**config.mk**
```make
export PLATFORM = asap7
export DESIGN_NAME = keypad_scanner
export DESIGN_NICKNAME = d
export VERILOG_FILES = /design/src/rtl/matrix_pkg.sv /design/src/rtl/debounce_counter.sv /design/src/rtl/keypad_scanner.sv
export SDC_FILE = /design/constraint.sdc
export NUM_CORES = 1
export LEC_CHECK = 0
export BUFFER_PORTS_ARGS = -buffer_cell BUFx2_ASAP7_75t_R
export CAP_MARGIN = 5
export CORE_ASPECT_RATIO = 1.75
export CORE_UTILIZATION = 54
export CORNER = BC
export CTS_CLUSTER_SIZE = 24
export DETAILED_ROUTE_END_ITERATION = 12
export GPL_TIMING_DRIVEN = 0
export PLACE_DENSITY = 0.75
export SLEW_MARGIN = 20
export SYNTH_ARGS = -nofsm -noshare
export SYNTH_HDL_FRONTEND = slang
export SYNTH_SLANG_ARGS = --single-unit
```
**constraint.sdc**
```tcl
# times in ps, capacitances in fF
create_clock -name scan_clk -period 305 [get_ports scan_clk]
set_clock_uncertainty 20 [all_clocks]
set_input_delay 45.75 -clock scan_clk [delete_from_list [all_inputs] [get_ports scan_clk]]
set_output_delay 45.75 -clock scan_clk [all_outputs]
set_load 5 [all_outputs]
```
**src/rtl/matrix_pkg.sv**
```systemverilog
// Shared 4x4 key-matrix definitions: scanner FSM encoding, active-low row
// drive patterns and column priority helper, reusable by the display driver.
package matrix_pkg;

   typedef enum logic [1:0] {
      ST_SCAN     = 2'd0,
      ST_DEBOUNCE = 2'd1,
      ST_HOLD     = 2'd2,
      ST_RELEASE  = 2'd3
   } state_t;

   localparam logic [3:0] ROW_PAT [0:3] = '{4'b1110, 4'b1101, 4'b1011, 4'b0111};

   function automatic logic [3:0] row_pattern(input logic [1:0] r);
      return ROW_PAT[r];
   endfunction

   // Lowest-numbered sensed column wins when several keys share a row.
   function automatic logic [1:0] lowest_low(input logic [3:0] cols);
      logic [1:0] idx;
      if (!cols[0]) begin
         idx = 2'd0;
      end else if (!cols[1]) begin
         idx = 2'd1;
      end else if (!cols[2]) begin
         idx = 2'd2;
      end else if (!cols[3]) begin
         idx = 2'd3;
      end else begin
         idx = 2'd0;
      end
      return idx;
   endfunction

endpackage

```
**src/rtl/debounce_counter.sv**
```systemverilog
// 8-bit run-length counter shared by the press and release debounce phases;
// last flags that the next increment completes a run of DEB_CYCLES samples.
module debounce_counter
   import matrix_pkg::*;
#(
   parameter int unsigned DEB_CYCLES = 16
) (
   input  logic clk,
   input  logic rst_n,
   input  logic clr,
   input  logic inc,
   output logic last
);

   localparam logic [7:0] LAST_VAL = 8'(DEB_CYCLES - 1);

   logic [7:0] count_q;
   logic [7:0] count_d;

   // Next count: clear has priority over increment.
   always_comb begin
      count_d = count_q;
      if (clr) begin
         count_d = 8'd0;
      end else if (inc) begin
         count_d = count_q + 8'd1;
      end else begin
         count_d = count_q;
      end
   end

   // Count register with synchronous active-low reset.
   always_ff @(posedge clk) begin
      if (!rst_n) begin
         count_q <= 8'd0;
      end else begin
         count_q <= count_d;
      end
   end

   assign last = (count_q == LAST_VAL);

endmodule

```
**src/rtl/keypad_scanner.sv**
```systemverilog
// 4x4 matrix keypad scanner: walks the rows, debounces the first key found,
// reports it once, then waits for a debounced release before scanning on.
module keypad_scanner
   import matrix_pkg::*;
#(
   parameter int unsigned ROW_DWELL  = 4,
   parameter int unsigned DEB_CYCLES = 16
) (
   input  logic       scan_clk,
   input  logic       rst_n,
   output logic [3:0] key_row,
   input  logic [3:0] key_col,
   output logic [3:0] key_code,
   output logic       key_valid,
   output logic       key_held
);

   localparam logic [7:0] DWELL_LAST = 8'(ROW_DWELL - 1);

   state_t     state_q, state_d;
   logic [1:0] row_q, row_d;
   logic [1:0] col_q, col_d;
   logic [7:0] dwell_q, dwell_d;
   logic [3:0] key_row_q, key_row_d;
   logic [3:0] key_code_q, key_code_d;
   logic       key_valid_q, key_valid_d;
   logic       key_held_q, key_held_d;
   logic       cnt_clr_s;
   logic       cnt_inc_s;
   logic       cnt_last_s;
   logic       col_bit_s;

   assign col_bit_s = key_col[col_q];

   debounce_counter #(
      .DEB_CYCLES (DEB_CYCLES)
   ) u_deb (
      .clk   (scan_clk),
      .rst_n (rst_n),
      .clr   (cnt_clr_s),
      .inc   (cnt_inc_s),
      .last  (cnt_last_s)
   );

   // Next-state and output decode. A run completes on the edge that samples
   // its DEB_CYCLES-th matching value; the triggering sample is not counted.
   always_comb begin
      state_d     = state_q;
      row_d       = row_q;
      col_d       = col_q;
      dwell_d     = dwell_q;
      key_code_d  = key_code_q;
      key_valid_d = 1'b0;
      key_held_d  = key_held_q;
      cnt_clr_s   = 1'b0;
      cnt_inc_s   = 1'b0;
      case (state_q)
         ST_SCAN: begin
            cnt_clr_s = 1'b1;
            if (dwell_q == DWELL_LAST) begin
               dwell_d = 8'd0;
               if (key_col == 4'b1111) begin
                  row_d = row_q + 2'd1;
               end else begin
                  col_d   = lowest_low(key_col);
                  state_d = ST_DEBOUNCE;
               end
            end else begin
               dwell_d = dwell_q + 8'd1;
            end
         end
         ST_DEBOUNCE: begin
            if (!col_bit_s) begin
               if (cnt_last_s) begin
                  key_code_d  = {row_q, col_q};
                  key_valid_d = 1'b1;
                  key_held_d  = 1'b1;
                  state_d     = ST_HOLD;
                  cnt_clr_s   = 1'b1;
               end else begin
                  cnt_inc_s = 1'b1;
               end
            end else begin
               state_d   = ST_SCAN;
               row_d     = row_q + 2'd1;
               dwell_d   = 8'd0;
               cnt_clr_s = 1'b1;
            end
         end
         ST_HOLD: begin
            cnt_clr_s = 1'b1;
            if (col_bit_s) begin
               state_d = ST_RELEASE;
            end else begin
               state_d = ST_HOLD;
            end
         end
         ST_RELEASE: begin
            if (col_bit_s) begin
               if (cnt_last_s) begin
                  key_held_d = 1'b0;
                  state_d    = ST_SCAN;
                  row_d      = row_q + 2'd1;
                  dwell_d    = 8'd0;
                  cnt_clr_s  = 1'b1;
               end else begin
                  cnt_inc_s = 1'b1;
               end
            end else begin
               state_d   = ST_HOLD;
               cnt_clr_s = 1'b1;
            end
         end
         default: begin
            state_d    = ST_SCAN;
            row_d      = 2'd0;
            dwell_d    = 8'd0;
            key_held_d = 1'b0;
            cnt_clr_s  = 1'b1;
         end
      endcase
      key_row_d = row_pattern(row_d);
   end

   // State and registered outputs, synchronous active-low reset.
   always_ff @(posedge scan_clk) begin
      if (!rst_n) begin
         state_q     <= ST_SCAN;
         row_q       <= 2'd0;
         col_q       <= 2'd0;
         dwell_q     <= 8'd0;
         key_row_q   <= 4'b1110;
         key_code_q  <= 4'h0;
         key_valid_q <= 1'b0;
         key_held_q  <= 1'b0;
      end else begin
         state_q     <= state_d;
         row_q       <= row_d;
         col_q       <= col_d;
         dwell_q     <= dwell_d;
         key_row_q   <= key_row_d;
         key_code_q  <= key_code_d;
         key_valid_q <= key_valid_d;
         key_held_q  <= key_held_d;
      end
   end

   assign key_row   = key_row_q;
   assign key_code  = key_code_q;
   assign key_valid = key_valid_q;
   assign key_held  = key_held_q;

endmodule

```
==> flow_summary.toml, run 1 <==
[run_status]
status = "finished, final reports clean"

[die]
io_pins = 16
die_w_um = 7.16
core-area_um2 = 45.7
die_y_um = 11.0
start_util = 0.551
die-area_um2 = 79.0
placementRows = 33

[finish]
diodes = 0
syn_to_final_growth_pct = 14.6
fillerInstances = 259
final_cell_mix = "32 x DFFHQNx1, 27 x INVx1, 26 x BUFx2"
stdcell_count = 288
final_util = 0.632
layout-drive-gt1-share = 0.392
nNetsFinal = 227
final_common_cell = "DFFHQNx1"

[sta]
whs_ps = 15.3
tightest_slew_ps = 77.0
fin_tns_setup_ps = 0
slew_viol_final = 0
fmax_ghz = 4.00
setup_viol = 0
finalCriticalPeriod_ps = 250
timing.final.hold_violations = 0
period_share = 0.819
rsz0062_at_grt = "no"
slew_headroom = 0.759

[pwr]
intPower_uw = 224
pwr-share-clk = 0.354
switching_power_uw = 74.1
powerDensity_nw_per_um2 = 10300
switching_share = 0.249
p_seq_frac = 0.549
leakage_uw = 0.0193
pwr-share-comb = 0.097
max-vdd-ir-drop_uv = 3420

[global_routing]
grt_pass1_wl_um = 760
gr-total-overflow = 0
grt_start_max_net_pins = 11
first_global_vias = 1786
track_usage = 0.0729

[routing]
routedWlPerCell_um = 1.54
drc = 0
routed_wl_um = 443
first_pass_iters = 2
num_vias = 1842
drtIter0Drc = 24
ant_nets = 0
vias_per_cell = 6.40

[cts]
htreeDepth = 2
cts_buffers = 5
cts_num_sinks = 32
root_buffer = "BUFx2"
clkSlewWorstSetupHoldPaths_ps = 23
ctsHoldBuffers = 0
cts_resized = 0
insertion_delay_ps = 38
cts_tree = "done"
cts_setup_buffers = 0
cts.path.max_buffers = 2

[placement]
gp_congestion = 0.528
dp_hpwl_um = 344
io_buffer_count = 14
dp_cells = 280

[synthesis]
ys_top_cells_by_area = "DFFHQNx1 37%, OA211x2 6.5%, AND2x2 5.6%"
syn_nets = 206
seq_area_frac_synth = 0.370
ys_ff_latch = 32
postSynthAreaPerCell_um2 = 0.126
synth_top_area_share = 0.370
ys_types = 31
syn_inst = 200
synth_top_area_cell = "DFFHQNx1"
ys.warnings.count = 1
synth_area_um2 = 25.2

[critical_path]
slowest_delay_ps = 51
cp_slowest_cell = "DFFHQNx1"
cp_top_family = "simple AND/OR/NAND/NOR gates"
setup.worst_path.start_class = "flip-flop"
path_class = "flip-flop to flip-flop"
required_ps = 313
cp.arrival_ps = 257
end_kind = "flip-flop"
cp_max_fo = 9
cp_cell_sequence = "OR4x2, OR3x1, OR5x1, BUFx6f, OA211x2, AOI211x1"
cp_num_buf_inv = 1

[worst_hold_path]
timing.hold.worst.class = "input pin to flip-flop"

[flow_run]
cap_violations = 0
[area by class of cell]
| class | count | area (µm²) | share of cell area |
|---|---|---|---|
| Timing Repair Buffer | 14 | 1.02 | 0.0353 |
| Clock buffer | 7 | 0.671 | 0.0232 |
| Buffer | 9 | 0.758 | 0.0262 |
| Tap cell | 66 | 1.92 | 0.0666 |
| Sequential cell | 32 | 9.33 | 0.323 |
| Inverter | 27 | 1.18 | 0.0409 |
| Clock inverter | 1 | 0.0729 | 0.00252 |
| Multi-Input combinational cell | 132 | 13.9 | 0.482 |
[stage by stage]
stage | instance area [µm²] | total power, µW | worst slack, ps
after floorplan | 25.2 | 193 | 65.4
after global placement | 28.1 | 198 | 57.1
after detailed placement | 28.1 | 199 | 55.8
after CTS | 28.9 | 300 | 55.5
after global routing | 28.9 | 305 | 48.9
final | 28.9 | 298 | 55.3
[cell usage after synthesis (all sizes together)]
cell type / count
OR3: 11
NOR2: 6
OA211: 14
AO32: 3
AOI221: 2
AND2: 16
OR5: 2
OR4: 2
OA21: 12
AOI21: 3
AND5: 1
INV: 27
AOI211: 3
OAI22: 1
NOR3: 3
XOR2: 3
AND4: 4
OA221: 1
AND3: 13
AO21: 10
OAI21: 6
BUF: 9
AO33: 1
NAND2: 9
DFFHQN: 32
OR2: 6
[power groups by stage]
stage | sequential, µW | clock, µW | combinational (µW)
after detailed placement | 170 | 0 | 28.7
after global placement | 170 | 0 | 28.0
final | 164 | 106 | 28.8
after floorplan | 170 | 0 | 23.8
after global routing | 164 | 111 | 30.1
after CTS | 164 | 108 | 28.7
[path summary, 6_finish.rpt]
kind / start / to / slack [ps] / cells after the start
min reg2reg: dwell_q[2] / dwell_q[2] / 26 / 1
max reg2reg: u_deb.count_q[0] / key_row[0] / 55 / 6
max: u_deb.count_q[0] / key_row[0] / 55 / 6
min: key_col[1] / col_q[1] / 15 / 3
[kinds of logic (layout without fill, tap and decap cells)]
family | after synthesis | after routing | share of synthesized area
compound gates | 56 | 56 | 0.262
xor+xnor | 3 | 3 | 0.0191
buf+inv | 36 | 58 | 0.0770
flops | 32 | 32 | 0.370
simple gates | 73 | 73 | 0.271
[tightest hold or removal path: stages]
cell    delay, ps
BUFx2          13
AND4x1         11
OA21x2         16
[registers in the layout, summed over array words and instances, names as in the netlist]
signal         count
state_q            2
key_code           4
col_q              2
u_deb.count_q      8
key_held           1
dwell_q            8
row_q              2
key_row            4
key_valid          1
[metal layers]
layer,global-route usage,routed length (µm),vias up
M1,-,-,742
M2,0.130,144,998
M3,0.170,257,82
M4,0.0246,27,20
M5,0.0254,13,0
M6,0,0,0
M7,0,0,-
(Power assumes the default switching activity.)
==> run 2, diff against run 1 <==
- clock period: 305 -> 251 ps (I/O delays scaled with it)
==> flow_summary.toml, run 2 (synthesis gave the netlist of run 1 again) <==
[sta]
slew_headroom = 0.754
finalCriticalPeriod_ps = 246
slew_viol_final = 0
tightest_slew_ps = 78.6
setup_ws_ps = 5.46
fmax_ghz = 4.07
timing.final.hold_violations = 0
fin_tns_setup_ps = 0
period_share = 0.978
setup_viol = 0

[cts]
htreeDepth = 2
cts_tree = "done"
root_buffer = "BUFx2"
clkSlewWorstSetupHoldPaths_ps = 23
insertion_delay_ps = 38
cts_num_sinks = 32
cts.path.max_buffers = 2
cts_buffers = 5
ctsHoldBuffers = 0

[routing]
detailroute.wirelength.m3_um = 266
routed_wl_um = 451
num_vias = 1833
wl_m2_um = 145
drtIter0Drc = 22
drc = 0
ant_nets = 0
first_pass_iters = 2
vias_per_cell = 6.28
dr_wl_m4_um = 25
routedWlPerCell_um = 1.54

[critical_path]
r2r-start = "u_deb.count_q[0]"
cp_slowest_cell = "DFFHQNx2"
path_class = "flip-flop to flip-flop"
cp.arrival_ps = 254
slowest_delay_ps = 49
r2r_cells = 6
timing.rr.end = "key_row[0]"
cp_top_family = "simple AND/OR/NAND/NOR gates"
reg2reg_slack_ps = 5
cp_cell_sequence = "OR4x2, OR3x1, OR5x1, BUFx6f, OA211x2, AOI211x1"
worstSetupPathDepth = 6
crit_end = "key_row[0]"
cp_max_fo = 9
setup.worst_path.start_class = "flip-flop"
required_ps = 259
cp_num_buf_inv = 1
end_kind = "flip-flop"
cp-startpoint = "u_deb.count_q[0]"

[die]
core-area_um2 = 45.7
die-area_um2 = 79.0
die_y_um = 11.0
start_util = 0.551
io_pins = 16
die_w_um = 7.16
placementRows = 33

[pwr]
max-vdd-ir-drop_uv = 4220
leakage_uw = 0.0200
powerDensity_nw_per_um2 = 12400

[finish]
fillerInstances = 255
final_common_cell = "DFFHQNx1"
layout-drive-gt1-share = 0.407
syn_to_final_growth_pct = 16.1
final_cell_mix = "31 x DFFHQNx1, 27 x INVx1, 26 x BUFx2"
diodes = 0
reg_top3 = "dwell_q x8, u_deb.count_q x8"
nNetsFinal = 231
final_cell_area_um2 = 29.2

[global_routing]
grt_start_max_net_pins = 11
gr-total-overflow = 0
grt_pass1_wl_um = 760
first_global_vias = 1786
track_usage = 0.0729

[flow_run]
cap_violations = 0

[placement]
dp_hpwl_um = 344
place_ws_ps = 1.83
gp_congestion = 0.528
io_buffer_count = 14
placed_area_um2 = 28.1

[run_status]
status = "finished, final reports clean"

[worst_hold_path]
timing.hold.worst.class = "input pin to flip-flop"
run 2: cell types whose count changed in the layout (fill, tap and decap cells not counted):
cell and change:
DFFHQNx1 -1, DFFHQNx2 +1, BUFx3 +4
run 2: final cells by class:
| class | instances | area, µm² | share of cell area |
|---|---|---|---|
| Inverter | 27 | 1.18 | 0.0404 |
| Clock inverter | 1 | 0.0729 | 0.00249 |
| Buffer | 9 | 0.758 | 0.0259 |
| Clock buffer | 7 | 0.671 | 0.0229 |
| Timing Repair Buffer | 18 | 1.37 | 0.0469 |
| Sequential cell | 32 | 9.35 | 0.320 |
| Tap cell | 66 | 1.92 | 0.0658 |
| Multi-Input combinational cell | 132 | 13.9 | 0.476 |
run 2: through the flow:
step / hold WS [ps] / std cells / util / power [µW]
CTS: 6.24 / 288 / 0.632 / 365
floorplan: 21.4 / 200 / - / 235
detailed placement: 23.9 / 280 / 0.616 / 242
global placement: 24.4 / 280 / 0.616 / 241
finish: 7.26 / 292 / 0.640 / 363
global route: 5.15 / 292 / 0.640 / 371
run 2: layer usage:
metal | part of all wire | GRT usage | vias to the layer above
M7 | 0 | 0 | -
M6 | 0 | 0 | 0
M5 | 0.029 | 0.0254 | 0
M4 | 0.055 | 0.0246 | 19
M3 | 0.59 | 0.170 | 71
M2 | 0.32 | 0.130 | 993
M1 | - | - | 750
run 2: repair_timing:
action / 4_1_cts / 5_1_grt
setup buffers: 0 / 4
setup endpoints to repair: 0 / 6
gates resized for setup: 0 / 1
run 2: worst min path at each step:
stage	to	depth (start not counted)	startpoint	slack, ps
2_1_floorplan	dwell_q[2]	1	dwell_q[2]	21
3_3_place_gp	dwell_q[2]	1	dwell_q[2]	24
3_5_place_dp	dwell_q[2]	1	dwell_q[2]	24
4_1_cts	col_q[1]	3	key_col[1]	6
5_1_grt	col_q[1]	3	key_col[1]	5
6_report	col_q[1]	3	key_col[1]	7
run 2: worst min-delay path: stages:
cell,delay (ps)
BUFx2,13
AND4x1,11
OA21x2,16
run 2: power breakdown:
group / internal [µW] / leakage (µW) / total [µW] / switching, µW
sequential: 195 / 0.00519 / 199 / 3.97
clock: 60.7 / 0.000538 / 129 / 68.3
combinational: 16.7 / 0.0142 / 35.3 / 18.6
==> run 3, diff against run 2 <==
- CORE_UTILIZATION: 54 -> 25
- HOLD_SLACK_MARGIN: not set -> 10.0
- PLACE_DENSITY: 0.75 -> not set
==> flow_summary.toml, run 3 (synthesis gave the netlist of run 1 again) <==
[run_status]
status = "finished, final reports clean"

[placement]
dp_hpwl_um = 332
placed_area_um2 = 29.0
io_buffer_count = 14
gp_congestion = 0.523

[finish]
diodes = 0
final_cell_mix = "31 x DFFHQNx1, 27 x INVx1, 23 x BUFx2"
final_cell_area_um2 = 30.5
reg_top3 = "dwell_q x8, u_deb.count_q x8"
syn_to_final_growth_pct = 21.1
nNetsFinal = 235
final_common_cell = "DFFHQNx1"
layout-drive-gt1-share = 0.417

[sta]
timing.final.hold_violations = 0
slew_headroom = 0.763
rsz0062_at_grt = "no"
fmax_ghz = 4.11
fin_tns_setup_ps = 0
whs_ps = 14.2
slew_viol_final = 0
tightest_slew_ps = 75.9
setup_viol = 0
finalCriticalPeriod_ps = 244
period_share = 0.970

[cts]
cts_buffers = 5
cts_num_sinks = 32
insertion_delay_ps = 41
root_buffer = "BUFx4"
cts.path.max_buffers = 2
clkSlewWorstSetupHoldPaths_ps = 16
htreeDepth = 2
cts_tree = "done"

[pwr]
max-vdd-ir-drop_uv = 2990
powerDensity_nw_per_um2 = 12300
leakage_uw = 0.0204

[flow_run]
cap_violations = 0

[die]
core-area_um2 = 98.0
placementRows = 48
die_y_um = 15.3
io_pins = 16
start_util = 0.257
die-area_um2 = 146
die_w_um = 9.59

[critical_path]
cp.arrival_ps = 252
cp_max_fo = 9
required_ps = 260
end_kind = "flip-flop"
setup.worst_path.start_class = "flip-flop"
path_class = "flip-flop to flip-flop"

[routing]
drc = 0
routed_wl_um = 442
vias_per_cell = 5.31
first_pass_iters = 4
ant_nets = 0
routedWlPerCell_um = 1.36
drtIter0Drc = 44
num_vias = 1730

[worst_hold_path]
timing.hold.worst.class = "input pin to flip-flop"

[global_routing]
grt_pass1_wl_um = 766
first_global_vias = 1726
grt_start_max_net_pins = 11
gr-total-overflow = 0
track_usage = 0.0413
## run 3: changes by cell type in the layout (fill, tap and decap cells not counted), sizes merged
cell and delta:
BUF +4
## run 3: where the power goes
part           switching (µW)  internal (µW)  total (µW)
logic                    18.3           17.3        35.6
clock network            69.6           68.8         138
registers                3.89            196         200
## run 3: critical path, cell delays in order, from the launching register on
cell,delay (ps)
DFFHQNx2,49
OR4x2,39
OR3x1,30
OR5x1,37
BUFx6f,17
OA211x2,27
AOI211x1,11
## run 3: worst paths after layout
| check | startpoint | end | slack [ps] | cells past startpoint |
|---|---|---|---|---|
| max | u_deb.count_q[0] | key_row[0] | 7 | 6 |
| min | key_col[0] | col_q[0] | 14 | 4 |
| max reg2reg | u_deb.count_q[0] | key_row[0] | 7 | 6 |
| min reg2reg | dwell_q[2] | dwell_q[2] | 25 | 1 |
## run 3: what timing repair did
action                     CTS  global route
setup endpoints to repair    0             4
hold buffers                 3             0
setup buffers                0             5
hold endpoints to repair     4             0
resized for setup            0             1
## run 3: per-layer routing
metal / routed length [µm] / global-route usage
M2: 174 / 0.0837
M7: 0 / 0
M4: 18 / 0.0103
M6: 0 / 0
M3: 234 / 0.0863
M5: 15 / 0.0203
## run 3: final cells by class
cell class                      instances  area (µm²)
Timing Repair Buffer                   22        1.68
Fill cell                             478        67.5
Multi-Input combinational cell        132        13.9
Clock buffer                            7       0.744
Tap cell                               96        2.80
Clock inverter                          1      0.0729
Buffer                                  9       0.758
Inverter                               27        1.18
Sequential cell                        32        9.35
## run 3: through the flow
stage	utilization	setup WS (ps)	total power, µW	cells
2_1_floorplan	-	11.4	235	200
3_3_place_gp	0.296	2.11	241	310
3_5_place_dp	0.296	1.59	241	310
4_1_cts	0.307	0.743	376	321
5_1_grt	0.311	3.31	384	326
6_report	0.311	7.42	374	326
